## src/rtl/cpu_types_pkg.sv

```systemverilog
// cpu_types_pkg: shared types and constants for the CPU pipeline.
//   pipe_state_t     - occupancy state of an inter-stage latch (EMPTY/ONE/TWO)
//   alu_op_t         - ALU operation encoding carried in the decode payload
//   decode_payload_t - decode->execute payload, packed by the decode stage
//   DECODE_BUBBLE    - decode payload loaded on reset/flush (harmless SLTU to x0)
package cpu_types_pkg;

  typedef enum logic [1:0] {
    EMPTY = 2'd0,
    ONE   = 2'd1,
    TWO   = 2'd2
  } pipe_state_t;

  typedef enum logic [3:0] {
    ALU_ADD  = 4'd0,
    ALU_SUB  = 4'd1,
    ALU_AND  = 4'd2,
    ALU_OR   = 4'd3,
    ALU_XOR  = 4'd4,
    ALU_SLL  = 4'd5,
    ALU_SRL  = 4'd6,
    ALU_SRA  = 4'd7,
    ALU_SLT  = 4'd8,
    ALU_SLTU = 4'd9
  } alu_op_t;

  typedef struct packed {
    logic [31:0] pc;
    logic [4:0]  rd;
    alu_op_t     alu_op;
    logic        reg_we;
  } decode_payload_t;

  localparam int DECODE_W = $bits(decode_payload_t);

  // The bubble writes nothing (reg_we=0, rd=x0), so its ALU op is irrelevant
  // architecturally; SLTU is the historical NOP encoding of the decode latch.
  localparam decode_payload_t DECODE_BUBBLE = '{
    pc:     32'h0000_0000,
    rd:     5'd0,
    alu_op: ALU_SLTU,
    reg_we: 1'b0
  };

endpackage

```

## src/rtl/sat_counter.sv

```systemverilog
// sat_counter: up-counter that sticks at its all-ones value.
//   CLK - clock (rising edge)
//   clr - synchronous clear, wins over inc
//   inc - count this cycle
//   cnt - current count, CNT_W bits
module sat_counter #(
  parameter int CNT_W = 16
) (
  input  logic             CLK,
  input  logic             clr,
  input  logic             inc,
  output logic [CNT_W-1:0] cnt
);

  logic [CNT_W-1:0] cnt_r;

  // Count register: clear, saturating increment, or hold.
  always_ff @(posedge CLK) begin
    if (clr) begin
      cnt_r <= '0;
    end else if (inc && (cnt_r != {CNT_W{1'b1}})) begin
      cnt_r <= cnt_r + CNT_W'(1);
    end else begin
      cnt_r <= cnt_r;
    end
  end

  assign cnt = cnt_r;

endmodule

```

## src/rtl/pipeline_latch.sv

```systemverilog
// pipeline_latch: generic valid/ready inter-stage register for the CPU pipeline.
//   CLK       - clock, all state on rising edge
//   RST       - synchronous active-high reset
//   flush     - drop all held entries this edge (priority over transfers)
//   in_valid  - upstream offers in_data
//   in_ready  - latch accepts this cycle
//   in_data   - upstream payload (WIDTH bits)
//   out_valid - out_data holds a live entry
//   out_ready - downstream accepts this cycle
//   out_data  - head payload, always the main register
//   stall_cnt - saturating count of cycles with out_valid && !out_ready
// SKID=0: one register, in_ready combinational from out_ready.
// SKID=1: main + skid entry, in_ready purely registered.
module pipeline_latch
  import cpu_types_pkg::*;
#(
  parameter int               WIDTH  = 32,
  parameter int               SKID   = 1,
  parameter logic [WIDTH-1:0] BUBBLE = '0,
  parameter int               CNT_W  = 16
) (
  input  logic             CLK,
  input  logic             RST,
  input  logic             flush,
  input  logic             in_valid,
  output logic             in_ready,
  input  logic [WIDTH-1:0] in_data,
  output logic             out_valid,
  input  logic             out_ready,
  output logic [WIDTH-1:0] out_data,
  output logic [CNT_W-1:0] stall_cnt
);

  pipe_state_t      state_r;
  pipe_state_t      state_nxt_s;
  logic [WIDTH-1:0] main_r;
  logic [WIDTH-1:0] main_nxt_s;
  logic [WIDTH-1:0] skid_r;
  logic [WIDTH-1:0] skid_nxt_s;
  logic             valid_r;
  logic             ready_r;
  logic             in_fire_s;
  logic             out_fire_s;
  logic             stall_s;

  // With SKID=0 the ready path is combinational so a full latch can still
  // accept when the downstream drains it in the same cycle.
  assign in_ready   = (SKID != 32'sd0) ? ready_r : (!valid_r || out_ready);
  assign in_fire_s  = in_valid && in_ready;
  assign out_fire_s = valid_r && out_ready;
  assign stall_s    = valid_r && !out_ready;

  // Next-state and payload steering; flush overrides every transfer.
  always_comb begin
    state_nxt_s = state_r;
    main_nxt_s  = main_r;
    skid_nxt_s  = skid_r;
    if (flush) begin
      state_nxt_s = EMPTY;
      main_nxt_s  = BUBBLE;
      skid_nxt_s  = BUBBLE;
    end else begin
      case (state_r)
        EMPTY: begin
          if (in_fire_s) begin
            state_nxt_s = ONE;
            main_nxt_s  = in_data;
          end else begin
            state_nxt_s = EMPTY;
          end
        end
        ONE: begin
          if (in_fire_s && out_fire_s) begin
            state_nxt_s = ONE;
            main_nxt_s  = in_data;
          end else if (in_fire_s) begin
            // Only reachable with SKID=1: SKID=0 accepts from ONE only
            // when out_ready, which always makes it a simultaneous fire.
            state_nxt_s = TWO;
            skid_nxt_s  = in_data;
          end else if (out_fire_s) begin
            state_nxt_s = EMPTY;
          end else begin
            state_nxt_s = ONE;
          end
        end
        TWO: begin
          // Skid entry is younger than main, so it moves up only on drain.
          if (out_fire_s) begin
            state_nxt_s = ONE;
            main_nxt_s  = skid_r;
          end else begin
            state_nxt_s = TWO;
          end
        end
        default: begin
          state_nxt_s = EMPTY;
          main_nxt_s  = BUBBLE;
          skid_nxt_s  = BUBBLE;
        end
      endcase
    end
  end

  // State, payload and registered valid/ready flags.
  always_ff @(posedge CLK) begin
    if (RST) begin
      state_r <= EMPTY;
      main_r  <= BUBBLE;
      skid_r  <= BUBBLE;
      valid_r <= 1'b0;
      ready_r <= 1'b1;
    end else begin
      state_r <= state_nxt_s;
      main_r  <= main_nxt_s;
      skid_r  <= skid_nxt_s;
      valid_r <= (state_nxt_s != EMPTY);
      ready_r <= (state_nxt_s != TWO);
    end
  end

  assign out_valid = valid_r;
  assign out_data  = main_r;

  // Stall statistic uses the pre-edge valid, so a flush cycle still counts.
  sat_counter #(
    .CNT_W(CNT_W)
  ) u_stall_cnt (
    .CLK(CLK),
    .clr(RST),
    .inc(stall_s),
    .cnt(stall_cnt)
  );

endmodule

```

## config.mk

```make
export PLATFORM = asap7
export DESIGN_NAME = pipeline_latch
export DESIGN_NICKNAME = d
export VERILOG_FILES = /design/src/rtl/cpu_types_pkg.sv /design/src/rtl/sat_counter.sv /design/src/rtl/pipeline_latch.sv
export SDC_FILE = /design/constraint.sdc
export NUM_CORES = 1
export LEC_CHECK = 0
export BUFFER_PORTS_ARGS = -buffer_cell BUFx3_ASAP7_75t_R
export CAP_MARGIN = 20
export CORE_MARGIN = 1.2
export CORE_UTILIZATION = 50
export CORNER = TC
export CTS_CLUSTER_SIZE = 8
export DETAILED_ROUTE_END_ITERATION = 16
export PLACE_DENSITY_LB_ADDON = 0.25
export SLEW_MARGIN = 20
export SYNTH_ARGS = -nofsm -noshare
export SYNTH_HDL_FRONTEND = slang
export SYNTH_SLANG_ARGS = --single-unit
```

## constraint.sdc

```tcl
# times in ps, capacitances in fF
create_clock -name CLK -period 280 [get_ports CLK]
set_input_delay 28 -clock CLK [delete_from_list [all_inputs] [get_ports CLK]]
set_output_delay 28 -clock CLK [all_outputs]
set_load 5 [all_outputs]
```

==> impl_metrics.xml, run 1 <==
<?xml version="1.0" encoding="UTF-8"?>
<metrics>
  <group name="floorplanning">
    <metric name="fp.dieW" unit="µm">12.98</metric>
    <metric name="core_area" unit="µm²">108.0</metric>
    <metric name="fp.dieH" unit="µm">12.98</metric>
    <metric name="initial_core_util" unit="">0.5185</metric>
    <metric name="dieArea" unit="µm²">168.6</metric>
    <metric name="floorplan.io_pins" unit="">87</metric>
    <metric name="std_cell_rows" unit="">38</metric>
  </group>
  <group name="grt">
    <metric name="groute.usage.overall" unit="">0.08089</metric>
    <metric name="gr-total-overflow" unit="">0</metric>
    <metric name="grt_pass1_vias" unit="">4271</metric>
    <metric name="largest_net_degree_at_the_start_of_global_routing" unit="">45</metric>
    <metric name="grt_first_pass_wirelength" unit="µm">1816</metric>
  </group>
  <group name="timing">
    <metric name="final.min_clock_period" unit="ps">268.2</metric>
    <metric name="rsz_0062_raised_after_global_routing" unit="">false</metric>
    <metric name="maxSlewViolCount" unit="">0</metric>
    <metric name="final.setup_skew" unit="ps">5.848</metric>
    <metric name="tightestPinTransition" unit="ps">100.3</metric>
    <metric name="timing.final.setup_violations" unit="">0</metric>
    <metric name="timing.fmax" unit="MHz">3729</metric>
    <metric name="finalCritPeriodShare" unit="">0.9577</metric>
    <metric name="final_hold_viol_count" unit="">0</metric>
    <metric name="max_slew_headroom" unit="">0.6865</metric>
  </group>
  <group name="clock_network">
    <metric name="cts.sink_count" unit="">84</metric>
    <metric name="clockBufferDepth" unit="">2</metric>
    <metric name="clk_latency" unit="ps">65</metric>
    <metric name="htreeDepth" unit="">3</metric>
    <metric name="clockRootBuffer" unit="">BUFx2_ASAP7_75t_R</metric>
    <metric name="clkTransAtPathRegs" unit="ps">38</metric>
    <metric name="tritoncts" unit="">built</metric>
    <metric name="cts-buffers-inserted" unit="">9</metric>
  </group>
  <group name="synth">
    <metric name="synthesis.area" unit="µm²">56.02</metric>
    <metric name="synth_area_leaders" unit="">DFFHQNx1_ASAP7_75t_R (44%), AO221x1_ASAP7_75t_R (8.3%), OA211x2_ASAP7_75t_R (7.5%)</metric>
    <metric name="netlist-cell-type-count" unit="">25</metric>
    <metric name="ys.warnings.count" unit="">1</metric>
    <metric name="syn_nets" unit="">483</metric>
    <metric name="synthArstFlopShare" unit="">0</metric>
    <metric name="ys_dominant_reg_cell" unit="">DFFHQNx1_ASAP7_75t_R</metric>
    <metric name="synth.most_common_cell" unit="">INVx1_ASAP7_75t_R</metric>
    <metric name="syn-mean-instance-area" unit="µm²">0.1256</metric>
    <metric name="yosysTopAreaCell" unit="">DFFHQNx1_ASAP7_75t_R</metric>
    <metric name="seq_area_frac_synth" unit="">0.4373</metric>
    <metric name="synth.top_cells.by_count" unit="">INVx1_ASAP7_75t_R (89), DFFHQNx1_ASAP7_75t_R (84), AND3x1_ASAP7_75t_R (40), NAND2x1_ASAP7_75t_R (40), OA211x2_ASAP7_75t_R (36)</metric>
    <metric name="yosysTopAreaCellShare" unit="">0.4373</metric>
    <metric name="postSynthCellCount" unit="">446</metric>
    <metric name="ys_ff_latch" unit="">84</metric>
  </group>
  <group name="worst_setup_path">
    <metric name="setup_slack_on_the_worst_flop_to_flop_path" unit="ps">12</metric>
    <metric name="worst_setup_path_end_kind" unit="">register</metric>
    <metric name="timing.critical_path.fanout_max" unit="">5</metric>
    <metric name="endpoint_required_time_on_the_critical_path" unit="ps">331</metric>
    <metric name="crit_path_kind" unit="">register to register</metric>
    <metric name="arrival" unit="ps">319</metric>
    <metric name="cp-start-kind" unit="">register</metric>
  </group>
  <group name="placed_design">
    <metric name="hpwl" unit="µm">733.4</metric>
    <metric name="io_buffer_count" unit="">86</metric>
    <metric name="gp_congestion" unit="">0.5194</metric>
  </group>
  <group name="job">
    <metric name="maxCapViolations" unit="">0</metric>
  </group>
  <group name="final_layout">
    <metric name="drive_gt1_frac" unit="">0.3870</metric>
    <metric name="utilization" unit="">0.6455</metric>
    <metric name="multi_input_area" unit="µm²">25.03</metric>
    <metric name="nets" unit="">604</metric>
    <metric name="area.growth.synth_to_final" unit="%">24.49</metric>
    <metric name="sequential_cell_area" unit="µm²">24.51</metric>
    <metric name="num_antenna_cells" unit="">0</metric>
    <metric name="fillerInstances" unit="">577</metric>
  </group>
  <group name="outcome">
    <metric name="run_status" unit="">finished, final reports clean</metric>
  </group>
  <group name="drt">
    <metric name="antenna_left" unit="">0</metric>
    <metric name="drtIter0Drc" unit="">165</metric>
    <metric name="drt_pre_antenna_iters" unit="">4</metric>
    <metric name="totalWireLength" unit="µm">1105</metric>
    <metric name="drc" unit="">0</metric>
    <metric name="post_drt_via_cell_ratio" unit="">6.743</metric>
    <metric name="route.vias.total" unit="">4363</metric>
    <metric name="avgRoutedWirePerCell" unit="µm">1.708</metric>
  </group>
  <group name="min_path">
    <metric name="holdCritPathClass" unit="">input pin to register</metric>
  </group>
  <group name="pwr">
    <metric name="totalPowerFinal" unit="µW">670.8</metric>
    <metric name="cellPowerDensity" unit="nW/µm²">9619</metric>
    <metric name="p_int" unit="µW">495.2</metric>
    <metric name="power.combinational.fraction" unit="">0.164</metric>
    <metric name="ir_drop" unit="mV">4.376</metric>
    <metric name="p_sw_frac" unit="">0.2617</metric>
    <metric name="seqPwrFrac" unit="">0.554</metric>
    <metric name="netSwitchingPower" unit="µW">175.6</metric>
    <metric name="clkPwrFrac" unit="">0.282</metric>
    <metric name="cellLeakagePower" unit="nW">66.67</metric>
  </group>
</metrics>
logic make-up after synthesis:
family	share of synthesized area
AOI/OAI and AO/OA	0.2447
xor gates and xnor gates	0.01432
buffers and inverters	0.1182
DFF	0.4373
and+or+nand+nor	0.1856
through the flow:
stage                     instances  hold WS, ps  setup TNS (ps)  cell area (µm²)  setup slack (ps)
after floorplan                 446        48.77          -11.10            56.02            -5.902
after global routing            647        2.446               0            69.74             5.344
final                           647        8.702               0            69.74             11.85
after detailed placement        595        49.20          -14.58            65.57            -9.165
after global placement          595        48.34          -8.426            65.57            -5.170
after CTS                       647        5.703               0            69.74             12.93
sequential cells by signal (all words and copies together) (netlist names):
signal           count
u_stall_cnt.cnt     16
state_r              2
out_valid            1
skid_r              32
in_ready             1
out_data            32
power groups by stage:
stage | clock network, mW | logic, mW | registers (mW)
floorplan | 0 | 0.0712 | 0.387
global placement | 0 | 0.102 | 0.388
detailed placement | 0 | 0.102 | 0.388
CTS | 0.192 | 0.111 | 0.371
global route | 0.203 | 0.116 | 0.372
finish | 0.189 | 0.110 | 0.371
what timing repair did:
| action | CTS | global route |
|---|---|---|
| hold buffers | 34 | 0 |
| resized for setup | 1 | 0 |
| setup endpoints to repair | 4 | 0 |
| setup buffers | 2 | 0 |
| hold endpoints to repair | 36 | 0 |
path summary, 6_finish.rpt:
path	to	cells after the start	from
worst max-delay path	u_stall_cnt.cnt[15]	5	u_stall_cnt.cnt[3]
worst min-delay path	u_stall_cnt.cnt[15]	4	RST
worst max register to register	u_stall_cnt.cnt[15]	5	u_stall_cnt.cnt[3]
worst min register to register	u_stall_cnt.cnt[15]	1	u_stall_cnt.cnt[15]
critical path: stages, from the launching register on:
cell and delay, ps:
DFFHQNx1_ASAP7_75t_R 60, OR4x1_ASAP7_75t_R 45, OR4x2_ASAP7_75t_R 55, OR3x1_ASAP7_75t_R 38
OR5x1_ASAP7_75t_R 43, AOI21x1_ASAP7_75t_R 13
final cells by class:
| type | count | area share |
|---|---|---|
| well taps | 76 | 0.03178 |
| clock buffers | 15 | 0.02007 |
| flip-flops and latches | 84 | 0.3515 |
| repair buffers | 146 | 0.1819 |
| multi-input cells | 237 | 0.3590 |
| inverters | 89 | 0.05582 |
routing by layer:
| layer | vias to the layer above | wire (µm) | GRT usage |
|---|---|---|---|
| M5 | 0 | 55 | 0.03657 |
| M6 | 0 | 0 | 0 |
| M3 | 260 | 514 | 0.1545 |
| M7 | - | 0 | 0 |
| M1 | 1754 | - | - |
| M4 | 58 | 103 | 0.02479 |
| M2 | 2291 | 431 | 0.1818 |
layout by cell type, fill, tap and decap left out:
cell,synthesis,routed
BUFx6f_ASAP7_75t_R,0,5
OR2x2_ASAP7_75t_R,4,4
AO21x1_ASAP7_75t_R,34,33
OA211x2_ASAP7_75t_R,36,36
BUFx3_ASAP7_75t_R,2,106
BUFx10_ASAP7_75t_R,0,2
OA21x2_ASAP7_75t_R,6,6
INVx1_ASAP7_75t_R,89,89
DFFHQNx1_ASAP7_75t_R,84,83
XNOR2x2_ASAP7_75t_R,4,4
OR4x1_ASAP7_75t_R,8,8
NAND2x1_ASAP7_75t_R,40,40
BUFx4f_ASAP7_75t_R,0,4
BUFx2_ASAP7_75t_R,35,44
OAI21x1_ASAP7_75t_R,2,2
OR4x2_ASAP7_75t_R,0,1
OR3x1_ASAP7_75t_R,8,8
AOI221x1_ASAP7_75t_R,1,1
AO211x2_ASAP7_75t_R,1,1
NOR3x1_ASAP7_75t_R,2,2
AO221x1_ASAP7_75t_R,32,32
OR5x1_ASAP7_75t_R,2,2
AO21x2_ASAP7_75t_R,0,1
AND3x1_ASAP7_75t_R,40,40
AOI21x1_ASAP7_75t_R,2,2
XOR2x2_ASAP7_75t_R,1,1
AOI211x1_ASAP7_75t_R,2,2
AND4x1_ASAP7_75t_R,1,1
AND2x2_ASAP7_75t_R,5,5
DFFHQNx2_ASAP7_75t_R,0,1
NOR2x1_ASAP7_75t_R,5,5
Note: power is estimated with default switching activity, not from simulation.
==> run 2, diff against run 1 <==
- CORE_MARGIN: 1.2 -> not set
==> impl_metrics.xml, run 2 (synthesis gave the netlist of run 1 again) <==
<?xml version="1.0" encoding="UTF-8"?>
<metrics>
  <group name="floorplanning">
    <metric name="dieArea" unit="µm²">158.4</metric>
    <metric name="floorplan.io_pins" unit="">87</metric>
    <metric name="initial_core_util" unit="">0.5185</metric>
    <metric name="fp.dieH" unit="µm">12.58</metric>
    <metric name="std_cell_rows" unit="">38</metric>
    <metric name="fp.dieW" unit="µm">12.58</metric>
    <metric name="core_area" unit="µm²">108.0</metric>
  </group>
  <group name="timing">
    <metric name="final.min_clock_period" unit="ps">273.7</metric>
    <metric name="final_critical_path_setup_slack" unit="ps">6.280</metric>
    <metric name="timing.final.setup_violations" unit="">0</metric>
    <metric name="final.setup_skew" unit="ps">5.389</metric>
    <metric name="finalSetupTns" unit="ps">0</metric>
    <metric name="final_hold_viol_count" unit="">0</metric>
    <metric name="finalCritPeriodShare" unit="">0.9776</metric>
    <metric name="maxSlewViolCount" unit="">0</metric>
    <metric name="tightestPinTransition" unit="ps">110.0</metric>
    <metric name="timing.fmax" unit="MHz">3653</metric>
    <metric name="fin_worst_hold_slack" unit="ps">8.985</metric>
    <metric name="max_slew_headroom" unit="">0.6563</metric>
  </group>
  <group name="clock_network">
    <metric name="clockBufferDepth" unit="">2</metric>
    <metric name="htreeDepth" unit="">3</metric>
    <metric name="tritoncts" unit="">built</metric>
    <metric name="clkTransAtPathRegs" unit="ps">38</metric>
    <metric name="cts-buffers-inserted" unit="">9</metric>
    <metric name="clk_latency" unit="ps">65</metric>
    <metric name="clockRootBuffer" unit="">BUFx2_ASAP7_75t_R</metric>
    <metric name="cts.sink_count" unit="">84</metric>
  </group>
  <group name="final_layout">
    <metric name="drive_gt1_frac" unit="">0.3945</metric>
    <metric name="num_antenna_cells" unit="">0</metric>
    <metric name="area.growth.synth_to_final" unit="%">25.20</metric>
    <metric name="utilization" unit="">0.6491</metric>
    <metric name="fin_cells" unit="">654</metric>
    <metric name="fillerInstances" unit="">586</metric>
    <metric name="sequential_cell_area" unit="µm²">24.51</metric>
    <metric name="nets" unit="">610</metric>
    <metric name="layout.cells.most_common_list" unit="">BUFx3_ASAP7_75t_R (113), INVx1_ASAP7_75t_R (89), DFFHQNx1_ASAP7_75t_R (83), BUFx2_ASAP7_75t_R (45)</metric>
    <metric name="post-route-cell-area" unit="µm²">70.13</metric>
    <metric name="layout_commonest_cell" unit="">BUFx3_ASAP7_75t_R</metric>
    <metric name="multi_input_area" unit="µm²">25.03</metric>
  </group>
  <group name="drt">
    <metric name="post_drt_via_cell_ratio" unit="">6.746</metric>
    <metric name="antenna_left" unit="">0</metric>
    <metric name="drt_pre_antenna_iters" unit="">4</metric>
    <metric name="avgRoutedWirePerCell" unit="µm">1.694</metric>
    <metric name="m3_wirelength" unit="µm">529</metric>
    <metric name="route.vias.total" unit="">4412</metric>
    <metric name="totalWireLength" unit="µm">1108</metric>
    <metric name="drc" unit="">0</metric>
    <metric name="drtIter0Drc" unit="">167</metric>
    <metric name="wirelength_m2" unit="µm">420</metric>
    <metric name="detailroute.wirelength.m4" unit="µm">100</metric>
  </group>
  <group name="placed_design">
    <metric name="hpwl" unit="µm">741.1</metric>
    <metric name="postPlaceCellArea" unit="µm²">65.80</metric>
    <metric name="gp_congestion" unit="">0.5356</metric>
    <metric name="io_buffer_count" unit="">86</metric>
    <metric name="dp.cells" unit="">599</metric>
    <metric name="place_worst_setup_slack" unit="ps">-6.523</metric>
  </group>
  <group name="worst_setup_path">
    <metric name="timing.critical_path.fanout_max" unit="">4</metric>
    <metric name="worstPathCellList" unit="">OR4x1, BUFx3, OR4x1, BUFx3, NOR2x1, OR2x2, AND3x1</metric>
    <metric name="crit_path_max_incr_delay" unit="ps">60</metric>
    <metric name="crit_path_kind" unit="">register to register</metric>
    <metric name="cp-start-kind" unit="">register</metric>
    <metric name="endpoint_required_time_on_the_critical_path" unit="ps">332</metric>
    <metric name="critPathTopFamily" unit="">simple AND/OR/NAND/NOR gates</metric>
    <metric name="cp_num_buf_inv" unit="">2</metric>
    <metric name="timing.critical_path.slowest_stage_cell" unit="">DFFHQNx1_ASAP7_75t_R</metric>
    <metric name="worst_setup_path_end_kind" unit="">register</metric>
    <metric name="setup_slack_on_the_worst_flop_to_flop_path" unit="ps">6</metric>
    <metric name="arrival" unit="ps">326</metric>
  </group>
  <group name="grt">
    <metric name="groute.usage.overall" unit="">0.08718</metric>
    <metric name="largest_net_degree_at_the_start_of_global_routing" unit="">67</metric>
    <metric name="grt_pass1_vias" unit="">4334</metric>
    <metric name="grt_first_pass_wirelength" unit="µm">1868</metric>
    <metric name="gr-total-overflow" unit="">0</metric>
  </group>
  <group name="outcome">
    <metric name="run_status" unit="">finished, final reports clean</metric>
  </group>
  <group name="pwr">
    <metric name="ir_drop" unit="mV">3.916</metric>
    <metric name="power.combinational.fraction" unit="">0.166</metric>
    <metric name="cellLeakagePower" unit="nW">67.20</metric>
    <metric name="clkPwrFrac" unit="">0.279</metric>
    <metric name="p_int" unit="µW">490.7</metric>
    <metric name="seqPwrFrac" unit="">0.555</metric>
    <metric name="p_sw_frac" unit="">0.2662</metric>
    <metric name="totalPowerFinal" unit="µW">668.8</metric>
    <metric name="netSwitchingPower" unit="µW">178.0</metric>
    <metric name="cellPowerDensity" unit="nW/µm²">9536</metric>
  </group>
  <group name="job">
    <metric name="maxCapViolations" unit="">0</metric>
  </group>
  <group name="min_path">
    <metric name="holdCritPathClass" unit="">input pin to register</metric>
  </group>
</metrics>
==> run 2: cell count changes in the layout (fill, tap and decap cells not counted), sizes merged <==
cell  change
BUF       +7
==> run 2: final cells by class <==
cell class              count  share of cell area
clock buffers              16             0.01975
inverters                  89             0.05551
multi-input cells         237              0.3570
flip-flops and latches     84              0.3495
well taps                  76             0.03160
repair buffers            152              0.1867
==> run 2: tightest hold or removal path, cell delays in order <==
cell                 delay (ps)
BUFx2_ASAP7_75t_R            14
BUFx3_ASAP7_75t_R            17
BUFx2_ASAP7_75t_R            23
AOI21x1_ASAP7_75t_R          10
==> run 2: what timing repair did <==
item / CTS / global route
gates cloned: 1 / 0
resized for setup: 1 / 0
setup buffers: 1 / 3
hold buffers: 34 / 0
endpoints found under the hold margin: 36 / 0
pin swaps: 4 / 4
endpoints found under the setup margin: 4 / 2
==> run 2: worst paths after layout <==
path	endpoint	cells past startpoint	from
max	u_stall_cnt.cnt[6]	7	u_stall_cnt.cnt[1]
min reg2reg	u_stall_cnt.cnt[15]	1	u_stall_cnt.cnt[15]
max reg2reg	u_stall_cnt.cnt[6]	7	u_stall_cnt.cnt[1]
min	u_stall_cnt.cnt[15]	4	RST
==> run 2: power by group through the flow <==
stage	clock network (mW)	registers (mW)	logic, mW
detailed placement	0	0.388	0.103
floorplan	0	0.387	0.0712
global route	0.201	0.372	0.116
finish	0.186	0.371	0.111
CTS	0.189	0.371	0.111
global placement	0	0.388	0.102
==> run 2: per-layer routing <==
| layer | share of wire | vias up | GRT usage |
|---|---|---|---|
| M7 | 0 | - | 0 |
| M6 | 0 | 0 | 0 |
| M5 | 0.051 | 0 | 0.04020 |
| M4 | 0.090 | 65 | 0.02268 |
| M3 | 0.48 | 295 | 0.1703 |
| M2 | 0.38 | 2285 | 0.1946 |
| M1 | - | 1767 | - |
==> run 3, diff against run 2 <==
- CELL_PAD_IN_SITES_DETAIL_PLACEMENT: not set -> 0
- CELL_PAD_IN_SITES_GLOBAL_PLACEMENT: not set -> 2
- CORE_UTILIZATION: 50 -> 32
- SLEW_MARGIN: 20 -> 40
==> impl_metrics.xml, run 3 (synthesis gave the netlist of run 1 again) <==
<?xml version="1.0" encoding="UTF-8"?>
<metrics>
  <group name="drt">
    <metric name="route.vias.total" unit="">4253</metric>
    <metric name="post_drt_via_cell_ratio" unit="">6.604</metric>
    <metric name="detailroute.wirelength.m4" unit="µm">105</metric>
    <metric name="m3_wirelength" unit="µm">540</metric>
    <metric name="drt_pre_antenna_iters" unit="">4</metric>
    <metric name="antenna_left" unit="">0</metric>
    <metric name="totalWireLength" unit="µm">1203</metric>
    <metric name="wirelength_m2" unit="µm">506</metric>
    <metric name="avgRoutedWirePerCell" unit="µm">1.868</metric>
    <metric name="drc" unit="">0</metric>
    <metric name="drtIter0Drc" unit="">146</metric>
  </group>
  <group name="timing">
    <metric name="rsz_0062_raised_after_global_routing" unit="">false</metric>
    <metric name="timing.final.setup_violations" unit="">0</metric>
    <metric name="maxSlewViolCount" unit="">0</metric>
    <metric name="timing.fmax" unit="MHz">3678</metric>
    <metric name="max_slew_headroom" unit="">0.7309</metric>
    <metric name="final_critical_path_setup_slack" unit="ps">8.128</metric>
    <metric name="finalSetupTns" unit="ps">0</metric>
    <metric name="tightestPinTransition" unit="ps">86.11</metric>
    <metric name="final.min_clock_period" unit="ps">271.9</metric>
    <metric name="final.setup_skew" unit="ps">3.711</metric>
    <metric name="fin_worst_hold_slack" unit="ps">4.042</metric>
    <metric name="final_hold_viol_count" unit="">0</metric>
    <metric name="finalCritPeriodShare" unit="">0.9710</metric>
  </group>
  <group name="worst_setup_path">
    <metric name="timing.critical_path.slowest_stage_cell" unit="">OR4x2_ASAP7_75t_R</metric>
    <metric name="endpoint_required_time_on_the_critical_path" unit="ps">331</metric>
    <metric name="worst-r2r-cell-count" unit="">5</metric>
    <metric name="worst_setup_path_end_kind" unit="">register</metric>
    <metric name="cp-start-kind" unit="">register</metric>
    <metric name="reg2reg_from" unit="">u_stall_cnt.cnt[3]</metric>
    <metric name="worstPathCellList" unit="">OR4x1, OR4x2, OR3x1, OR5x1, AOI21x1</metric>
    <metric name="crit_path_max_incr_delay" unit="ps">61</metric>
    <metric name="critPathTopFamily" unit="">simple AND/OR/NAND/NOR gates</metric>
    <metric name="critical_path_cell_count" unit="">5</metric>
    <metric name="crit_path_kind" unit="">register to register</metric>
    <metric name="timing.critical_path.fanout_max" unit="">9</metric>
    <metric name="cp_num_buf_inv" unit="">0</metric>
    <metric name="arrival" unit="ps">323</metric>
    <metric name="setup.worst_path.start" unit="">u_stall_cnt.cnt[3]</metric>
  </group>
  <group name="floorplanning">
    <metric name="core_area" unit="µm²">170.8</metric>
    <metric name="floorplan.io_pins" unit="">87</metric>
    <metric name="dieArea" unit="µm²">232.0</metric>
    <metric name="std_cell_rows" unit="">48</metric>
    <metric name="fp.dieW" unit="µm">15.23</metric>
    <metric name="fp.dieH" unit="µm">15.23</metric>
    <metric name="initial_core_util" unit="">0.3280</metric>
  </group>
  <group name="final_layout">
    <metric name="drive_gt1_frac" unit="">0.3631</metric>
    <metric name="post-route-cell-area" unit="µm²">68.70</metric>
    <metric name="nets" unit="">582</metric>
    <metric name="area.growth.synth_to_final" unit="%">22.65</metric>
    <metric name="num_antenna_cells" unit="">0</metric>
    <metric name="layout_commonest_cell" unit="">BUFx3_ASAP7_75t_R</metric>
    <metric name="layout.cells.most_common_list" unit="">BUFx3_ASAP7_75t_R (113), INVx1_ASAP7_75t_R (89), DFFHQNx1_ASAP7_75t_R (83), NAND2x1_ASAP7_75t_R (40), AND3x1_ASAP7_75t_R (40)</metric>
  </group>
  <group name="job">
    <metric name="maxCapViolations" unit="">0</metric>
  </group>
  <group name="clock_network">
    <metric name="clk_latency" unit="ps">63</metric>
    <metric name="tritoncts" unit="">built</metric>
    <metric name="clkTransAtPathRegs" unit="ps">24</metric>
    <metric name="clockBufferDepth" unit="">2</metric>
    <metric name="clockRootBuffer" unit="">BUFx4_ASAP7_75t_R</metric>
    <metric name="cts-buffers-inserted" unit="">9</metric>
    <metric name="htreeDepth" unit="">3</metric>
    <metric name="cts.sink_count" unit="">84</metric>
  </group>
  <group name="grt">
    <metric name="gr-total-overflow" unit="">0</metric>
    <metric name="groute.usage.overall" unit="">0.06405</metric>
    <metric name="grt_first_pass_wirelength" unit="µm">1916</metric>
    <metric name="grt_pass1_vias" unit="">4076</metric>
    <metric name="largest_net_degree_at_the_start_of_global_routing" unit="">67</metric>
  </group>
  <group name="min_path">
    <metric name="worstHoldPathCells" unit="">3</metric>
    <metric name="holdCritStartpoint" unit="">in_data[27]</metric>
    <metric name="holdCritPathClass" unit="">input pin to register</metric>
  </group>
  <group name="placed_design">
    <metric name="place_worst_setup_slack" unit="ps">1.399</metric>
    <metric name="io_buffer_count" unit="">86</metric>
    <metric name="postPlaceCellArea" unit="µm²">66.65</metric>
    <metric name="gp_congestion" unit="">0.5349</metric>
    <metric name="hpwl" unit="µm">818</metric>
  </group>
  <group name="pwr">
    <metric name="cellPowerDensity" unit="nW/µm²">9867</metric>
    <metric name="ir_drop" unit="mV">2.348</metric>
    <metric name="cellLeakagePower" unit="nW">65.51</metric>
  </group>
  <group name="outcome">
    <metric name="run_status" unit="">finished, final reports clean</metric>
  </group>
</metrics>
==> run 3: worst reg2reg max path: stages, from the launching register on <==
cell	delay, ps
DFFHQNx1_ASAP7_75t_R	56
OR4x1_ASAP7_75t_R	45
OR4x2_ASAP7_75t_R	61
OR3x1_ASAP7_75t_R	42
OR5x1_ASAP7_75t_R	42
AOI21x1_ASAP7_75t_R	13
==> run 3: routing by layer <==
layer | vias up | global-route usage | share of wire
M1 | 1706 | - | -
M2 | 2264 | 0.1395 | 0.42
M3 | 229 | 0.1238 | 0.45
M4 | 54 | 0.02405 | 0.087
M5 | 0 | 0.02627 | 0.041
M6 | 0 | 0 | 0
M7 | - | 0 | 0
==> run 3: worst paths after layout <==
path	endpoint	slack [ps]
setup / recovery	u_stall_cnt.cnt[15]	8
hold / removal	out_data[27]	4
setup reg to reg	u_stall_cnt.cnt[15]	8
hold reg to reg	u_stall_cnt.cnt[15]	56
==> run 3: cell type report <==
| class | instances | area [µm²] |
|---|---|---|
| fillers | 890 | 102.1 |
| multi-input cells | 236 | 24.93 |
| flip-flops and latches | 84 | 24.51 |
| repair buffers | 125 | 11.11 |
| inverters | 89 | 3.893 |
| well taps | 96 | 2.799 |
| clock buffers | 13 | 1.385 |
| clock inverters | 1 | 0.07290 |
==> run 3: power by group <==
part           internal [mW]  switching [mW]  leakage, nW
clock                 0.0854           0.115         1.70
sequential             0.366         0.00594         18.6
combinational         0.0496          0.0558         45.2
==> run 3: stage by stage <==
| step | utilization | total power [mW] | instances |
|---|---|---|---|
| floorplan | - | 0.4582 | 446 |
| global placement | 0.3903 | 0.4917 | 622 |
| detailed placement | 0.3903 | 0.4917 | 622 |
| CTS | 0.3997 | 0.6829 | 638 |
| global route | 0.4023 | 0.6979 | 644 |
| finish | 0.4023 | 0.6779 | 644 |
==> run 3: timing repair <==
| item | in CTS | in global routing |
|---|---|---|
| setup endpoints to repair | 0 | 2 |
| hold buffers | 2 | 6 |
| setup buffers | 0 | 0 |
| endpoints found under the hold margin | 4 | 6 |
| resized for setup | 0 | 1 |
